$ cat src/rtl/if_prefetch_stage.sv
// Instruction-fetch stage: issues in-order requests to a variable-latency memory,
// buffers returned {addr,data} in a prefetch FIFO and presents the head to ID.
module if_prefetch_stage #(
    parameter int ADDR_W     = 32,
    parameter int DATA_W     = 32,
    parameter int FIFO_DEPTH = 4,
    parameter int PC_STEP    = 4,
    parameter logic [ADDR_W-1:0] RESET_PC = '0
) (
    input  logic              clk,
    input  logic              rst,
    input  logic              freeze,
    input  logic              branch_taken,
    input  logic [ADDR_W-1:0] branchAddr,
    output logic              mem_req,
    output logic [ADDR_W-1:0] mem_addr,
    input  logic              mem_ready,
    input  logic              mem_rvalid,
    input  logic [DATA_W-1:0] mem_rdata,
    output logic              valid,
    output logic [DATA_W-1:0] instruction,
    output logic [ADDR_W-1:0] pc
);

    localparam int CW = $clog2(FIFO_DEPTH + 1);
    localparam int PW = $clog2(FIFO_DEPTH);
    localparam logic [CW:0]       DEPTH_V = (CW+1)'(FIFO_DEPTH);
    localparam logic [ADDR_W-1:0] STEP_V  = ADDR_W'(PC_STEP);

    logic [ADDR_W-1:0] r_fetch_pc;
    logic [ADDR_W-1:0] r_resp_pc;
    logic [CW-1:0]     r_cnt;
    logic [CW-1:0]     r_out;
    logic [CW-1:0]     r_drop;
    logic [PW-1:0]     r_wr_ptr;
    logic [PW-1:0]     r_rd_ptr;
    logic [ADDR_W-1:0] r_addr_q [FIFO_DEPTH];
    logic [DATA_W-1:0] r_data_q [FIFO_DEPTH];

    logic [CW:0] w_occ;
    logic        w_credit_ok;
    logic        w_accept;
    logic        w_resp;
    logic        w_push;
    logic        w_valid;
    logic        w_pop;

    // Every accepted request reserves a FIFO slot, so a push can never overflow.
    assign w_occ       = {1'b0, r_cnt} + {1'b0, r_out};
    assign w_credit_ok = (w_occ < DEPTH_V);
    assign mem_req     = ~branch_taken & w_credit_ok;
    assign mem_addr    = r_fetch_pc;
    assign w_accept    = mem_req & mem_ready;
    assign w_resp      = mem_rvalid & (r_out != '0);
    assign w_push      = w_resp & (r_drop == '0) & ~branch_taken;
    assign w_valid     = (r_cnt != '0);
    assign w_pop       = w_valid & ~freeze & ~branch_taken;

    always_ff @(posedge clk or posedge rst) begin
        if (rst) begin
            r_fetch_pc <= RESET_PC;
            r_resp_pc  <= RESET_PC;
            r_cnt      <= '0;
            r_out      <= '0;
            r_drop     <= '0;
            r_wr_ptr   <= '0;
            r_rd_ptr   <= '0;
        end else if (branch_taken) begin
            // Everything still in flight belongs to the old path and is discarded on return.
            r_fetch_pc <= branchAddr;
            r_resp_pc  <= branchAddr;
            r_cnt      <= '0;
            r_out      <= r_out - CW'(w_resp);
            r_drop     <= r_out - CW'(w_resp);
            r_wr_ptr   <= '0;
            r_rd_ptr   <= '0;
        end else begin
            if (w_accept) begin
                r_fetch_pc <= r_fetch_pc + STEP_V;
            end
            if (w_push) begin
                r_resp_pc <= r_resp_pc + STEP_V;
                r_wr_ptr  <= r_wr_ptr + PW'(1);
            end
            if (w_pop) begin
                r_rd_ptr <= r_rd_ptr + PW'(1);
            end
            if (w_resp && (r_drop != '0)) begin
                r_drop <= r_drop - CW'(1);
            end
            r_cnt <= r_cnt + CW'(w_push) - CW'(w_pop);
            r_out <= r_out + CW'(w_accept) - CW'(w_resp);
        end
    end

    always_ff @(posedge clk) begin
        if (w_push) begin
            r_addr_q[r_wr_ptr] <= r_resp_pc;
            r_data_q[r_wr_ptr] <= mem_rdata;
        end
    end

    always_comb begin
        valid       = w_valid;
        instruction = '0;
        pc          = '0;
        if (w_valid) begin
            instruction = r_data_q[r_rd_ptr];
            pc          = r_addr_q[r_rd_ptr] + STEP_V;
        end
    end

endmodule

$ cat config.mk
export PLATFORM = ihp-sg13g2
export DESIGN_NAME = if_prefetch_stage
export DESIGN_NICKNAME = d
export VERILOG_FILES = /design/src/rtl/if_prefetch_stage.sv
export SDC_FILE = /design/constraint.sdc
export NUM_CORES = 1
export LEC_CHECK = 0
export BUFFER_PORTS_ARGS = -buffer_cell sg13g2_buf_1
export CAP_MARGIN = 40
export CORE_MARGIN = 20
export CORE_UTILIZATION = 55
export DETAILED_ROUTE_END_ITERATION = 12
export PLACE_DENSITY = 0.77
export SLEW_MARGIN = 20
export SYNTH_ARGS = -nofsm -noshare
export SYNTH_HDL_FRONTEND = slang
export SYNTH_SLANG_ARGS = --single-unit
$ cat constraint.sdc
create_clock -name clk -period 3.39 [get_ports clk]
set_input_delay 0.339 -clock clk [delete_from_list [all_inputs] [get_ports clk]]
set_output_delay 0.339 -clock clk [all_outputs]
set_load 0.03 [all_outputs]
$ cat ihp-sg13g2_excerpts/config.mk
# From ihp-sg13g2/config.mk (excerpt)
# The design's config.mk overrides what is set with ?=.
export DONT_USE_CELLS += \
sg13g2_lgcp_1 \
sg13g2_sighold \
sg13g2_slgcp_1 \
sg13g2_dfrbp_2
export MIN_ROUTING_LAYER    ?= Metal2
export MAX_ROUTING_LAYER    ?= Metal5
$ cat ihp-sg13g2_excerpts/tech.lef
# From ihp-sg13g2/lef/sg13g2_tech.lef (excerpt)
LAYER Metal1
  TYPE ROUTING ;
  DIRECTION HORIZONTAL ;
  PITCH 0.42 ;
  WIDTH 0.16 ;
END Metal1
LAYER Metal2
  TYPE ROUTING ;
  DIRECTION VERTICAL ;
  PITCH 0.48 ;
  WIDTH 0.20 ;
END Metal2
LAYER Metal3
  TYPE ROUTING ;
  DIRECTION HORIZONTAL ;
  PITCH 0.42 ;
  WIDTH 0.20 ;
END Metal3
LAYER Metal4
  TYPE ROUTING ;
  DIRECTION VERTICAL ;
  PITCH 0.48 ;
  WIDTH 0.20 ;
END Metal4
LAYER Metal5
  TYPE ROUTING ;
  DIRECTION HORIZONTAL ;
  PITCH 0.42 ;
  WIDTH 0.20 ;
END Metal5
# From ihp-sg13g2/lef/sg13g2_stdcell.lef (excerpt)
SITE CoreSite
  CLASS CORE ;
  SIZE 0.48 BY 3.78 ;
END CoreSite
$ cat ihp-sg13g2_excerpts/setRC.tcl
# From ihp-sg13g2/setRC.tcl (excerpt)
# kohm/um and pF/um, for estimates until the routed wires are extracted.
set_layer_rc -layer Metal2 -resistance 2.53519E-03 -capacitance 1.69121E-04
set_layer_rc -layer Metal3 -resistance 1.54329E-03 -capacitance 1.82832E-04
set_layer_rc -layer Metal4 -resistance 6.31424E-04 -capacitance 1.66454E-04
set_layer_rc -layer Metal5 -resistance 6.84051E-04 -capacitance 8.57431E-05
set_wire_rc -signal -resistance 2.07259E-03 -capacitance 1.73072E-04
set_wire_rc -clock -resistance 2.48603E-03 -capacitance 1.44812E-04
$ cat ihp-sg13g2_excerpts/cells.lib
/* Excerpt of the cell library that the flow read, with its values unchanged. It holds, for a
   selection of cell families, the type with the most instances after synthesis of run 1. Some cells
   of the worst setup path after synthesis of run 1 are included. Some of that path's arcs have
   their delay table, in full. Everything else is left out. */
/* ihp-sg13g2/lib/sg13g2_stdcell_typ_1p20V_25C.lib */
library (sg13g2_stdcell_typ_1p20V_25C) {
  delay_model : table_lookup;
  capacitive_load_unit (1,pf);
  leakage_power_unit : "1pW";
  time_unit : "1ns";
  voltage_unit : "1V";
  nom_temperature : 25;
  nom_voltage : 1.2;
  operating_conditions (sg13g2_stdcell_typ_1p20V_25C) {
    process : 1;
    temperature : 25;
    voltage : 1.2;
  }
  lu_table_template (TIMING_DELAY_7x7ds1) {
    variable_1 : input_net_transition;
    variable_2 : total_output_net_capacitance;
  }
  cell (sg13g2_buf_1) {
    area : 7.2576;
    cell_leakage_power : 110.317;
    pin (X) {
      direction : "output";
      function : "A";
    }
    pin (A) {
      direction : "input";
      capacitance : 0.00226339;
    }
  }
  cell (sg13g2_buf_16) {
    area : 45.36;
    pin (X) {
      direction : "output";
      function : "A";
      timing () {
        related_pin : "A";
        timing_sense : positive_unate;
        timing_type : combinational;
        cell_fall (TIMING_DELAY_7x7ds1) {
          index_1 ("0.0186, 0.0966, 0.174, 0.3294, 0.6408, 1.263, 2.5074");
          index_2 ("0.001, 0.3744, 0.624, 1.0368, 1.728, 2.88, 4.8");
          values ( \
            "0.0631229, 0.12956, 0.165312, 0.223308, 0.320019, 0.480939, 0.749005", \
            "0.100157, 0.167888, 0.203552, 0.261638, 0.358405, 0.519348, 0.78702", \
            "0.124746, 0.194519, 0.230303, 0.288416, 0.385101, 0.546034, 0.813954", \
            "0.160312, 0.234926, 0.270804, 0.328902, 0.425571, 0.586231, 0.854067", \
            "0.208986, 0.292811, 0.329244, 0.386726, 0.482565, 0.643289, 0.910704", \
            "0.26891, 0.367907, 0.406347, 0.464199, 0.560185, 0.719694, 0.985989", \
            "0.346639, 0.465055, 0.50836, 0.569306, 0.66554, 0.826143, 1.0922" \
          );
        }
      }
    }
    pin (A) {
      direction : "input";
      capacitance : 0.0170499;
    }
  }
  cell (sg13g2_dfrbpq_1) {
    area : 48.9888;
    cell_leakage_power : 510.516;
    pin (Q) {
      direction : "output";
      function : "IQ";
    }
    pin (CLK) {
      direction : "input";
      capacitance : 0.00276968;
    }
    pin (D) {
      direction : "input";
      capacitance : 0.00141962;
    }
    pin (RESET_B) {
      direction : "input";
      capacitance : 0.00508666;
    }
    ff (IQ,IQN) {
      clear : "RESET_B'";
      clocked_on : "CLK";
      next_state : "D";
    }
  }
  cell (sg13g2_mux2_1) {
    area : 18.144;
    cell_leakage_power : 246.339;
    pin (X) {
      direction : "output";
      function : "(!S*A0)+(S*A1)";
    }
    pin (A0) {
      direction : "input";
      capacitance : 0.00278055;
    }
    pin (A1) {
      direction : "input";
      capacitance : 0.00288461;
    }
    pin (S) {
      direction : "input";
      capacitance : 0.00505031;
    }
  }
  cell (sg13g2_nand4_1) {
    area : 10.8864;
    pin (Y) {
      direction : "output";
      function : "!(A*B*C*D)";
      timing () {
        related_pin : "C";
        timing_sense : negative_unate;
        timing_type : combinational;
        cell_fall (TIMING_DELAY_7x7ds1) {
          index_1 ("0.0186, 0.0966, 0.174, 0.3294, 0.6408, 1.263, 2.5074");
          index_2 ("0.001, 0.0234, 0.039, 0.0648, 0.108, 0.18, 0.3");
          values ( \
            "0.0791897, 0.257114, 0.379621, 0.581898, 0.920276, 1.48483, 2.42468", \
            "0.10484, 0.287102, 0.410026, 0.612881, 0.951772, 1.51633, 2.45636", \
            "0.122763, 0.31317, 0.436788, 0.639716, 0.978718, 1.5433, 2.48382", \
            "0.149237, 0.359991, 0.487556, 0.692292, 1.03187, 1.59691, 2.53813", \
            "0.184844, 0.43981, 0.57861, 0.793643, 1.13878, 1.70466, 2.64554", \
            "0.231357, 0.56474, 0.728882, 0.968928, 1.3381, 1.91894, 2.86522", \
            "0.305536, 0.750595, 0.96008, 1.24848, 1.67121, 2.30329, 3.28792" \
          );
        }
      }
    }
    pin (A) {
      direction : "input";
      capacitance : 0.00287103;
    }
    pin (B) {
      direction : "input";
      capacitance : 0.00301034;
    }
    pin (C) {
      direction : "input";
      capacitance : 0.00302907;
    }
    pin (D) {
      direction : "input";
      capacitance : 0.00299934;
    }
  }
}
# Use of the excerpt's cells after synthesis of run 1
[synth_cells_by_type]
columns = ["cell_type", "n", "area_um2"]
rows = [
  ["dfrbpq_1", 331, 16215.3],
  ["mux2_1", 251, 4554.1],
  ["buf_1", 75, 544.3],
  ["nand4_1", 30, 326.6],
  ["buf_16", 3, 136.1],
  ["other types (31)", 590, 7536.9],
  ["total", 1280, 29313.3],
]

# Cell delays on the worst setup path before layout of run 1
# OpenSTA, ideal clock, no wires.
[synth_path_start]
kind = "register to output"
launch_clock_arrival_ns = 0.0000
[synth_path_arcs]
columns = ["cell_type", "pins", "edge_in_out", "input_transition_ns", "output_load_pF", "cell_delay_ns"]
rows = [
  ["dfrbpq_1", "CLK to Q", "rise to fall", 0.0000, 0.0168, 0.1839],
  ["buf_16", "A to X", "fall to fall", 0.0597, 0.0301, 0.0879],
  ["buf_16", "A to X", "fall to fall", 0.0230, 0.0785, 0.0790],
  ["buf_16", "A to X", "fall to fall", 0.0306, 0.0667, 0.0806],
  ["mux4_1", "S0 to X", "fall to rise", 0.0287, 0.0090, 0.2094],
  ["nand4_1", "C to Y", "rise to fall", 0.0581, 0.0116, 0.1775],
  ["nor3_1", "B to Y", "fall to rise", 0.1654, 0.0027, 0.1264],
  ["buf_2", "A to X", "rise to rise", 0.0897, 0.0292, 0.1339],
  ["nand4_1", "D to Y", "rise to fall", 0.0713, 0.0050, 0.1330],
  ["xor2_1", "B to X", "fall to fall", 0.1007, 0.0028, 0.1184],
  ["nor2_1", "B to Y", "fall to rise", 0.0525, 0.0300, 0.2214],
]
[synth_capture]
arrival_ns = 1.5513
required_time_ns = 3.0510
setup_slack_ns = 1.4997

==> summary.json, run 1 <==
{
  "worstHoldPathType": "primary input to register",
  "worst_pin_slew_ns": 0.534,
  "hpwlAfterDp_mm": 39.2,
  "slowest_delay_ns": 0.32,
  "powerDensity_nw_per_um2": 364,
  "critical_path.max_fanout": 8,
  "cts.root.buffer_cell": "buf_8",
  "drtAntennaViolNets": 0,
  "post_synth.cell_area_avg_um2": 22.9,
  "worst_hold_slack_ns": 0.206,
  "tritoncts.num_buffers": 51,
  "remaining_drc_errors": 0,
  "post_drt_wl_per_cell_um": 28.7,
  "layout-area-overhead-vs-synth_pct": 17.9,
  "post_cts.resized_instances": 0,
  "chipHeight_um": 271,
  "yosys_most_used_dff": "dfrbpq_1",
  "count_of_inserted_tapcells": 0,
  "synth_top_area_cell": "dfrbpq_1",
  "cts_max_path_buffers": 3,
  "dr.first_iter.drc_count": 424,
  "yosys.cell_types.count": 36,
  "slowest_stage": "nand4_1",
  "overflow": 0,
  "cts.repair_timing.setup_buffer_count": 0,
  "via_per_inst": 5.97,
  "routabilityCongestion": 0.543,
  "maximum_number_of_pins_on_one_net_before_global_route_repair": 9,
  "count_of_buffers_inserted_at_the_top_level_ports": 167,
  "report.final.hold_viol_count": 0,
  "floorplan.die.width_um": 271,
  "drt-total-wl_mm": 50.4,
  "yosys_warnings": 1,
  "final_layout_size_suffix_gt1_frac": 0.0399,
  "arrival_ns": 2.76,
  "numClockSinks": 331,
  "post-synth-top-count-cell": "dfrbpq_1",
  "timing.slew.headroom": 0.787,
  "achievable-frequency_ghz": 0.323,
  "run_status": "finished, final reports clean",
  "clkLatencyLatePin_ns": 0.32,
  "synth_top_cells_by_area": "dfrbpq_1, mux2_1, mux4_1, xor2_1, o21ai_1",
  "seq_total_area_yosys": 0.553,
  "rows": 60,
  "design.final.nets": 1819,
  "worst_ir_drop_vdd_mv": 4.91,
  "leakage_uw": 1.35,
  "grtUsageTotal": 0.0896,
  "initial_utilization": 0.561,
  "dr.pass1.iters": 5,
  "fanout_violations": 0,
  "dieArea_um2": 73400,
  "final.fill_count": 2330,
  "crit_required_ns": 3.05,
  "synth_area_um2": 29300,
  "dr_wl_metal4_um": 992,
  "cts.htree.levels": 3,
  "final.setup.tns_ns": 0,
  "number_of_global_route_vias_before_repair": 11171,
  "boundaryPins": 168,
  "vias": 10479,
  "yosys_register_bits": 331,
  "syn-instance-count": 1280,
  "grt_antenna_before_repair": 0,
  "period_minus_slack_ns": 3.10,
  "rsz_0062_raised_after_global_routing": "false",
  "register_area_um2": 16200,
  "wire_length_of_the_first_global_routing_pass_mm": 78.3,
  "path_cells": "buf_2 -> buf_1 -> mux4_1 -> nand4_1 -> nor3_2 -> nand3_1 -> or3_1 -> a21oi_2 -> buf_1",
  "cts_stage_hold_buffer_count": 0,
  "setup.worst_path.class": "register to output port",
  "drv_slew": 0,
  "critPathLaunchType": "register",
  "cap_violations": 0,
  "setup_viol_count_final": 0,
  "skew_ns": 0.00769,
  "core-area_um2": 52300,
  "final_min_period_over_clock_period": 0.914,
  "cts.reportedPaths.clkPinSlew_ns": 0.03,
  "crit_top_cell": "buf_1",
  "synth.top_cells.by_count": "dfrbpq_1, mux2_1, buf_1",
  "wl_metal3_mm": 23.0,
  "multi_input_area_um2": 11900,
  "antennaDiodeCount": 0,
  "tritoncts_clock_tree": "built",
  "setup.worst_path.end_class": "output port",
  "synthDominantCellAreaShare": 0.553,
  "wl_metal2_mm": 26.4,
  "power.total_uw": 12600
}
[layout make-up]
| type | count | area share |
|---|---|---|
| clock buffers | 58 | 0.0704 |
| inverters | 26 | 0.00409 |
| multi-input cells | 807 | 0.344 |
| flip-flops and latches | 331 | 0.469 |
| tie cells | 256 | 0.0538 |
| repair buffers | 276 | 0.0583 |
[layout by cell type, fill, tap and decap left out, types with 26 or more instances in the layout]
cell type / netlist / routed
a21oi_1: 27 / 27
mux4_1: 64 / 64
nor2_1: 65 / 65
o21ai_1: 66 / 66
dfrbpq_1: 331 / 331
nand3_1: 33 / 33
nand4_1: 30 / 30
inv_1: 26 / 26
buf_16: 3 / 49
mux2_1: 251 / 251
and2_1: 40 / 40
xnor2_1: 32 / 32
tiehi: 1 / 256
buf_1: 75 / 270
nand2_1: 72 / 72
xor2_1: 50 / 50
[layer usage]
layer | GRT usage | share of wire
Metal2 | 0.219 | 0.52
Metal3 | 0.145 | 0.46
Metal4 | 0.00142 | 0.020
Metal5 | 0 | 0
[critical path, delay by kind of cell (launching register included)]
kind,cells,cell delay [ns]
buf+inv,3,0.68
compound gates,1,0.08
flops,1,0.31
simple gates,4,1.08
mux,1,0.28
[sequential cells by signal, indices dropped and copies added, names as in the netlist]
| signal | count |
|---|---|
| r_addr_q | 128 |
| r_data_q | 128 |
| mem_addr | 31 |
| r_resp_pc | 31 |
| r_cnt | 3 |
| r_drop | 3 |
| r_out | 3 |
| r_rd_ptr | 2 |
| r_wr_ptr | 2 |
[worst paths after layout]
kind / startpoint / to / slack, ns / depth (start not counted)
worst max-delay path: r_rd_ptr[0] / pc[23] / 0.29 / 9
worst min-delay path: branchAddr[28] / r_resp_pc[28] / 0.21 / 3
worst max register to register: r_out[2] / r_addr_q[1][27] / 1.35 / 8
worst min register to register: r_addr_q[2][24] / r_addr_q[2][24] / 0.28 / 2
max in group asynchronous: rst / mem_addr[3] / 2.39 / 5
min in group asynchronous: rst / mem_addr[31] / 0.50 / 3
[metrics by stage]
stage                util  std cells  area (um^2)  setup slack (ns)
floorplan               -       1535        31200              1.50
global placement    0.615       1696        32100             0.761
detailed placement  0.615       1696        32100             0.654
CTS                 0.661       1754        34600             0.296
global route        0.661       1754        34600            0.0925
finish              0.661       1754        34600             0.291
[report_power, final]
part | internal (uW) | switching (uW)
sequential | 6510 | 398
clock | 2280 | 1140
combinational | 1190 | 1060
total | 9970 | 2600
[cells by family after synthesis]
group           synth area share
xor+xnor                  0.0406
buf+inv                   0.0407
mux                        0.239
other cells             0.000248
simple gates              0.0933
flops                      0.553
compound gates            0.0335
Note: power is estimated with default switching activity, not from simulation.
==> run 2, diff against run 1 <==
MAX_ROUTING_LAYER = Metal4   (was unset)
==> summary.json, run 2 (synthesis results as in run 1) <==
{
  "final_layout_size_suffix_gt1_frac": {"value": 0.0399, "change": "unchanged"},
  "cts.repair_timing.setup_buffer_count": {"value": 0, "change": "unchanged"},
  "largestRegisters": "r_addr_q: 128 flops, r_data_q: 128 flops",
  "timing.slew.headroom": {"value": 0.789, "change": "+0.00176"},
  "clkLatencyLatePin": {"value": 0.32, "unit": "ns", "change": "about the same"},
  "drv_slew": {"value": 0, "change": "unchanged"},
  "post_drt_wl_per_cell": {"value": 28.8, "unit": "um", "change": "+0.11%"},
  "cts_stage_hold_buffer_count": {"value": 0, "change": "unchanged"},
  "cts.reportedPaths.clkPinSlew": {"value": 0.03, "unit": "ns", "change": "about the same"},
  "period_minus_slack": {"value": 3.10, "unit": "ns", "change": "-0.00211 ns"},
  "overflow": {"value": 0, "change": "unchanged"},
  "register_area": {"value": 16200, "unit": "um^2", "change": "unchanged"},
  "antennaDiodeCount": {"value": 0, "change": "unchanged"},
  "setup_viol_count_final": {"value": 0, "change": "unchanged"},
  "tritoncts.num_buffers": {"value": 51, "change": "unchanged"},
  "worstHoldPathType": "primary input to register",
  "rows": {"value": 60, "change": "unchanged"},
  "number_of_global_route_vias_before_repair": {"value": 11211, "change": "+0.36%"},
  "initial_utilization": {"value": 0.561, "change": "unchanged"},
  "r2r_setup_slack": {"value": 1.35, "unit": "ns", "change": "about the same"},
  "multi_input_area": {"value": 11900, "unit": "um^2", "change": "unchanged"},
  "count_of_inserted_tapcells": {"value": 0, "change": "unchanged"},
  "hpwlAfterDp": {"value": 39.2, "unit": "mm", "change": "unchanged"},
  "powerDensity": {"value": 364, "unit": "nW/um^2", "change": "about the same"},
  "arrival": {"value": 2.76, "unit": "ns", "change": "about the same"},
  "core-area": {"value": 52300, "unit": "um^2", "change": "unchanged"},
  "setup.worst_path.class": "register to output port",
  "tritoncts_clock_tree": "built",
  "count_of_buffers_inserted_at_the_top_level_ports": {"value": 167, "change": "unchanged"},
  "layout-area-overhead-vs-synth": {"value": 17.9, "unit": "%", "change": "unchanged"},
  "drtAntennaViolNets": {"value": 0, "change": "unchanged"},
  "most-common-layout-cells": "dfrbpq_1, buf_1, tiehi, mux2_1, nand2_1",
  "fanout_violations": {"value": 0, "change": "unchanged"},
  "numClockSinks": {"value": 331, "change": "unchanged"},
  "critPathLaunchType": "register",
  "wire_length_of_the_first_global_routing_pass": {"value": 78.6, "unit": "mm", "change": "+0.41%"},
  "worst_reg2reg_startpoint": "r_out[2]",
  "dr.first_iter.drc_count": {"value": 445, "change": "+5.0%"},
  "start_point_of_the_worst_hold_path": "branchAddr[28]",
  "report.final.hold_viol_count": {"value": 0, "change": "unchanged"},
  "dr.pass1.iters": {"value": 4, "change": "-1"},
  "cts.htree.levels": {"value": 3, "change": "unchanged"},
  "finish.cell_count_without_fillers": {"value": 1754, "change": "unchanged"},
  "vias": {"value": 10473, "change": "-0.057%"},
  "worst_hold_path.num_cells": {"value": 3, "change": "unchanged"},
  "dieArea": {"value": 73400, "unit": "um^2", "change": "unchanged"},
  "worst_pin_slew": {"value": 0.530, "unit": "ns", "change": "-0.00442 ns"},
  "numPlacedInstances": {"value": 1696, "change": "unchanged"},
  "final.setup.tns": {"value": 0, "unit": "ns", "change": "unchanged"},
  "drt-total-wl": {"value": 50.4, "unit": "mm", "change": "+0.11%"},
  "floorplan.die.width": {"value": 271, "unit": "um", "change": "unchanged"},
  "design.final.nets": {"value": 1819, "change": "unchanged"},
  "power.total": {"value": 12600, "unit": "uW", "change": "about the same"},
  "grtUsageTotal": {"value": 0.124, "change": "+0.0343"},
  "final.fill_count": {"value": 2330, "change": "unchanged"},
  "crit_required": {"value": 3.05, "unit": "ns", "change": "about the same"},
  "r2r.worst_path.cells": {"value": 8, "change": "unchanged"},
  "leakage": {"value": 1.35, "unit": "uW", "change": "unchanged"},
  "setup.worst_path.end_class": "output port",
  "routabilityCongestion": {"value": 0.675, "change": "+24%"},
  "chipHeight": {"value": 271, "unit": "um", "change": "unchanged"},
  "final_min_period_over_clock_period": {"value": 0.913, "change": "about the same"},
  "skew": {"value": 0.00856, "unit": "ns", "change": "+0.000874 ns"},
  "grt_antenna_before_repair": {"value": 0, "change": "unchanged"},
  "run_status": "finished, final reports clean",
  "cap_violations": {"value": 0, "change": "unchanged"},
  "rsz_0062_raised_after_global_routing": "false",
  "boundaryPins": {"value": 168, "change": "unchanged"},
  "maximum_number_of_pins_on_one_net_before_global_route_repair": {"value": 9, "change": "unchanged"},
  "via_per_inst": {"value": 5.97, "change": "about the same"},
  "worstHoldEndpoint": "r_resp_pc[28]",
  "mostFrequentLayoutCell": "dfrbpq_1",
  "cts_max_path_buffers": {"value": 3, "change": "unchanged"},
  "critical_path.reg2reg.endpoint": "r_addr_q[1][27]",
  "critical_path.max_fanout": {"value": 8, "change": "unchanged"},
  "worst_ir_drop_vdd": {"value": 4.92, "unit": "mV", "change": "+0.17%"},
  "post_cts.resized_instances": {"value": 0, "change": "unchanged"},
  "cts.root.buffer_cell": "buf_8",
  "remaining_drc_errors": {"value": 0, "change": "unchanged"},
  "achievable-frequency": {"value": 0.323, "unit": "GHz", "change": "about the same"}
}
[run 2: area by class of cell]
class,count,area share
flip-flops and latches,331,0.469
multi-input cells,807,0.344
clock buffers,58,0.0704
repair buffers,276,0.0583
tie cells,256,0.0538
inverters,26,0.00409
[run 2: layer usage]
layer   track usage  routed length, um  vias to the layer above  part of all wire
Metal5            -                  0                        -                 0
Metal4      0.00142               1020                        0             0.020
Metal3        0.145              23000                      154              0.46
Metal2        0.219              26400                     4764              0.52
Metal1            -                  -                     5555                 -
[run 2: how the worst max path moves through the flow]
stage	start	to	slack, ns	cells past startpoint
4_1_cts	r_rd_ptr[0]	pc[31]	0.30	10
3_5_place_dp	r_rd_ptr[0]	pc[23]	0.65	9
2_1_floorplan	r_rd_ptr[0]	pc[14]	1.50	10
3_3_place_gp	r_rd_ptr[0]	pc[31]	0.76	10
6_report	r_rd_ptr[0]	pc[23]	0.29	9
5_1_grt	r_rd_ptr[0]	pc[23]	0.09	9
[run 2: power breakdown]
group / internal (uW) / switching, uW
combinational: 1190 / 1060
sequential: 6510 / 400
clock: 2280 / 1140
total: 9970 / 2600
[run 2: through the flow]
step / instance area [um^2] / hold slack (ns) / utilization / worst slack (ns)
after floorplan: 31200 / 0.262 / - / 1.50
after detailed placement: 32100 / 0.276 / 0.615 / 0.654
after CTS: 34600 / 0.181 / 0.661 / 0.296
after global routing: 34600 / 0.177 / 0.661 / 0.0903
final: 34600 / 0.205 / 0.661 / 0.293
after global placement: 32100 / 0.276 / 0.615 / 0.761
[run 2: critical path, cell delays in order (launching register included)]
cell and delay, ns:
dfrbpq_1 0.31, buf_2 0.24, buf_1 0.26, mux4_1 0.28, nand4_1 0.32, nor3_2 0.32, nand3_1 0.24, or3_1 0.20
a21oi_2 0.08, buf_1 0.17
==> run 3, diff against run 2 <==
ABC_AREA = 1   (was unset)
==> summary.json, run 3 <==
{
  "number_of_global_route_vias_before_repair": {"value": 14966, "change": "+33%"},
  "critical_path.max_fanout": {"value": 6, "change": "-2"},
  "arrival": {"value": 2.95, "unit": "ns", "change": "+0.19 ns"},
  "worst_ir_drop_vdd": {"value": 11.2, "unit": "mV", "change": "+130%"},
  "post-synth-top-count-cell": "nand2_1",
  "boundaryPins": {"value": 168, "change": "unchanged"},
  "cts.htree.levels": {"value": 3, "change": "unchanged"},
  "synth_top_area_cell": "dfrbpq_1",
  "achievable-frequency": {"value": 0.304, "unit": "GHz", "change": "-6.0%"},
  "p_sw": {"value": 3510, "unit": "uW", "change": "+35%"},
  "yosys_register_bits": {"value": 331, "change": "unchanged"},
  "yosys.cell_types.count": {"value": 29, "change": "-19%"},
  "cap_violations": {"value": 0, "change": "unchanged"},
  "final_min_period_over_clock_period": {"value": 0.971, "change": "+0.0580"},
  "power.share.switching": {"value": 0.264, "change": "+0.0569"},
  "count_of_buffers_inserted_at_the_top_level_ports": {"value": 167, "change": "unchanged"},
  "final_layout_size_suffix_gt1_frac": {"value": 0.0568, "change": "+0.0169"},
  "drtAntennaViolNets": {"value": 0, "change": "unchanged"},
  "report.final.hold_viol_count": {"value": 0, "change": "unchanged"},
  "cts.root.buffer_cell": "buf_8",
  "wire_length_of_the_first_global_routing_pass": {"value": 96.6, "unit": "mm", "change": "+23%"},
  "dr.pass1.iters": {"value": 5, "change": "+1"},
  "syn-instance-count": {"value": 2001, "change": "+56%"},
  "p_seq_frac": {"value": 0.509, "change": "-0.040"},
  "clkLatencyLatePin": {"value": 0.32, "unit": "ns", "change": "about the same"},
  "skew": {"value": 0.00707, "unit": "ns", "change": "-0.00149 ns"},
  "design.final.nets": {"value": 2672, "change": "+47%"},
  "cts.reportedPaths.clkPinSlew": {"value": 0.03, "unit": "ns", "change": "about the same"},
  "critPathLaunchType": "register",
  "pwr-share-comb": {"value": 0.233, "change": "+0.054"},
  "run_status": "finished, final reports clean",
  "mostFrequentLayoutCell": "nand2_1",
  "antennaDiodeCount": {"value": 0, "change": "unchanged"},
  "rsz_0062_raised_after_global_routing": "true",
  "largestRegisters": "r_addr_q: 128 flops, r_data_q: 128 flops",
  "dr.first_iter.drc_count": {"value": 791, "change": "+78%"},
  "setup.worst_path.class": "register to output port",
  "synth.top_cells.by_count": "nand2_1, o21ai_1, dfrbpq_1",
  "post_synth.cell_area_avg": {"value": 15.0, "unit": "um^2", "change": "-34%"},
  "chipHeight": {"value": 274, "unit": "um", "change": "+1.1%"},
  "internal_pwr_total": {"value": 9780, "unit": "uW", "change": "-1.9%"},
  "worst_hold_slack": {"value": 0.183, "unit": "ns", "change": "-0.0226 ns"},
  "power_frac_clock": {"value": 0.259, "change": "-0.013"},
  "synth_area": {"value": 30100, "unit": "um^2", "change": "+2.5%"},
  "cts_stage_hold_buffer_count": {"value": 0, "change": "unchanged"},
  "drv_slew": {"value": 0, "change": "unchanged"},
  "dieArea": {"value": 74900, "unit": "um^2", "change": "+2.2%"},
  "drt-total-wl": {"value": 61.5, "unit": "mm", "change": "+22%"},
  "overflow": {"value": 0, "change": "unchanged"},
  "setup_viol_count_final": {"value": 0, "change": "unchanged"},
  "seq_total_area_yosys": {"value": 0.540, "change": "-0.0136"},
  "tritoncts_clock_tree": "built",
  "most-common-layout-cells": "nand2_1, buf_1, o21ai_1, dfrbpq_1, tiehi",
  "synth_top_cells_by_area": "dfrbpq_1, o21ai_1, nand2_1, a21oi_1, inv_1",
  "hpwlAfterDp": {"value": 46.5, "unit": "mm", "change": "+19%"},
  "floorplan.die.width": {"value": 274, "unit": "um", "change": "+1.1%"},
  "setup.worst_path.end_class": "output port",
  "vias": {"value": 15047, "change": "+44%"},
  "yosys_most_used_dff": "dfrbpq_1",
  "leakage": {"value": 1.29, "unit": "uW", "change": "-4.0%"},
  "via_per_inst": {"value": 5.77, "change": "-3.3%"},
  "layout-area-overhead-vs-synth_pct": 21.9,
  "period_minus_slack": {"value": 3.29, "unit": "ns", "change": "+0.196 ns"},
  "routabilityCongestion": {"value": 0.687, "change": "+1.7%"},
  "remaining_drc_errors": {"value": 0, "change": "unchanged"},
  "post_drt_wl_per_cell": {"value": 23.6, "unit": "um", "change": "-18%"},
  "grtUsageTotal": {"value": 0.143, "change": "+0.0195"},
  "timing.slew.headroom": {"value": 0.669, "change": "-0.120"},
  "rows": {"value": 61, "change": "+1.7%"},
  "worstHoldPathType": "primary input to register",
  "synthDominantCellAreaShare": {"value": 0.540, "change": "-0.0136"},
  "yosys_warnings": {"value": 1, "change": "unchanged"},
  "numClockSinks": {"value": 331, "change": "unchanged"},
  "final.setup.tns": {"value": 0, "unit": "ns", "change": "unchanged"},
  "crit_required": {"value": 3.05, "unit": "ns", "change": "about the same"},
  "grt_antenna_before_repair": {"value": 0, "change": "unchanged"},
  "count_of_inserted_tapcells": {"value": 0, "change": "unchanged"},
  "core-area": {"value": 53800, "unit": "um^2", "change": "+2.9%"},
  "powerDensity": {"value": 363, "unit": "nW/um^2", "change": "-0.28%"},
  "initial_utilization": {"value": 0.559, "change": "-0.00221"},
  "tritoncts.num_buffers": {"value": 51, "change": "unchanged"},
  "fanout_violations": {"value": 0, "change": "unchanged"},
  "worst_pin_slew": {"value": 0.831, "unit": "ns", "change": "+0.301 ns"},
  "maximum_number_of_pins_on_one_net_before_global_route_repair": {"value": 9, "change": "unchanged"},
  "cts_max_path_buffers": {"value": 3, "change": "unchanged"}
}
-- run 3: cell count changes after synthesis, sizes merged, moves of 64 or more --
cell    change
inv       +163
mux4       -64
mux2      -251
nand2     +384
o21ai     +295
nand3      +77
nand2b     +75
a21oi     +134
-- run 3: final cells by class --
class	instances	area, um^2
fill	2570	17200
timing repair buffer	431	3340
multi-input combinational	1342	11700
inverter	189	1050
clock buffer	58	2430
tie	256	1860
sequential	331	16200
-- run 3: kinds of logic after synthesis --
logic type,count (synthesis),synth area share
flops,331,0.540
xor+xnor,13,0.00628
compound gates,592,0.184
other cells,1,0.000241
simple gates,737,0.199
buf+inv,327,0.0717
-- run 3: per-stage QoR --
step | cells | util | total power, uW | setup slack (ns) | instance area [um^2]
finish | 2607 | 0.681 | 13300 | 0.0968 | 36600
global route | 2607 | 0.681 | 13800 | -0.168 | 36600
CTS | 2605 | 0.677 | 13200 | 0.00775 | 36400
detailed placement | 2490 | 0.623 | 9710 | -0.274 | 33500
global placement | 2490 | 0.623 | 9590 | -0.133 | 33500
floorplan | 2256 | - | 8830 | 0.457 | 31900
-- run 3: worst max-delay path, cell delays in order, from the launching register on --
cell and delay (ns):
dfrbpq_2 0.26, buf_1 0.10, nand2_1 0.05, nand3_1 0.07, nand2_2 0.07, nor2_2 0.06, nand4_1 0.14, buf_1 0.12
nor3_2 0.11, nand4_1 0.13, buf_2 0.11, nor3_2 0.08, nand4_1 0.18, nor3_2 0.13, nand4_1 0.10, buf_2 0.11
nor3_2 0.07, buf_2 0.12, nand4_1 0.14, buf_1 0.13, inv_2 0.04, a22oi_1 0.08, nor3_2 0.14, buf_8 0.11
-- run 3: what timing repair did --
action | CTS | global route
endpoints found under the setup margin | 9 | 22
setup buffers | 57 | 17
resized for setup | 18 | 39
pin swaps | 11 | 29
-- run 3: routing by layer --
metal | part of all wire | up-vias | routed length (um) | global-route usage
Metal5 | 0 | - | 0 | -
Metal4 | 0.043 | 0 | 2650 | 0.00216
Metal3 | 0.43 | 442 | 26600 | 0.161
Metal2 | 0.52 | 6795 | 32200 | 0.263
Metal1 | - | 7810 | - | -
-- run 3: path summary, 6_finish.rpt --
path                                      from              to  slack, ns  cells past startpoint
worst max-delay path               r_rd_ptr[0]          pc[29]        0.1                     23
worst min-delay path             branchAddr[1]     mem_addr[1]       0.18                      3
worst max register to register    r_resp_pc[2]   r_resp_pc[31]       0.32                     24
worst min register to register  r_data_q[0][5]  r_data_q[0][5]       0.29                      2
max in group asynchronous                  rst    r_resp_pc[0]       2.23                      5
min in group asynchronous                  rst    mem_addr[25]       0.37                      2
-- run 3: power groups by stage --
stage	combinational (uW)	clock [uW]	sequential, uW
3_3_place_gp	2830	0	6760
3_5_place_dp	2930	0	6790
5_1_grt	3420	3590	6820
6_report	3100	3440	6760
4_1_cts	2990	3460	6760
2_1_floorplan	2070	0	6770
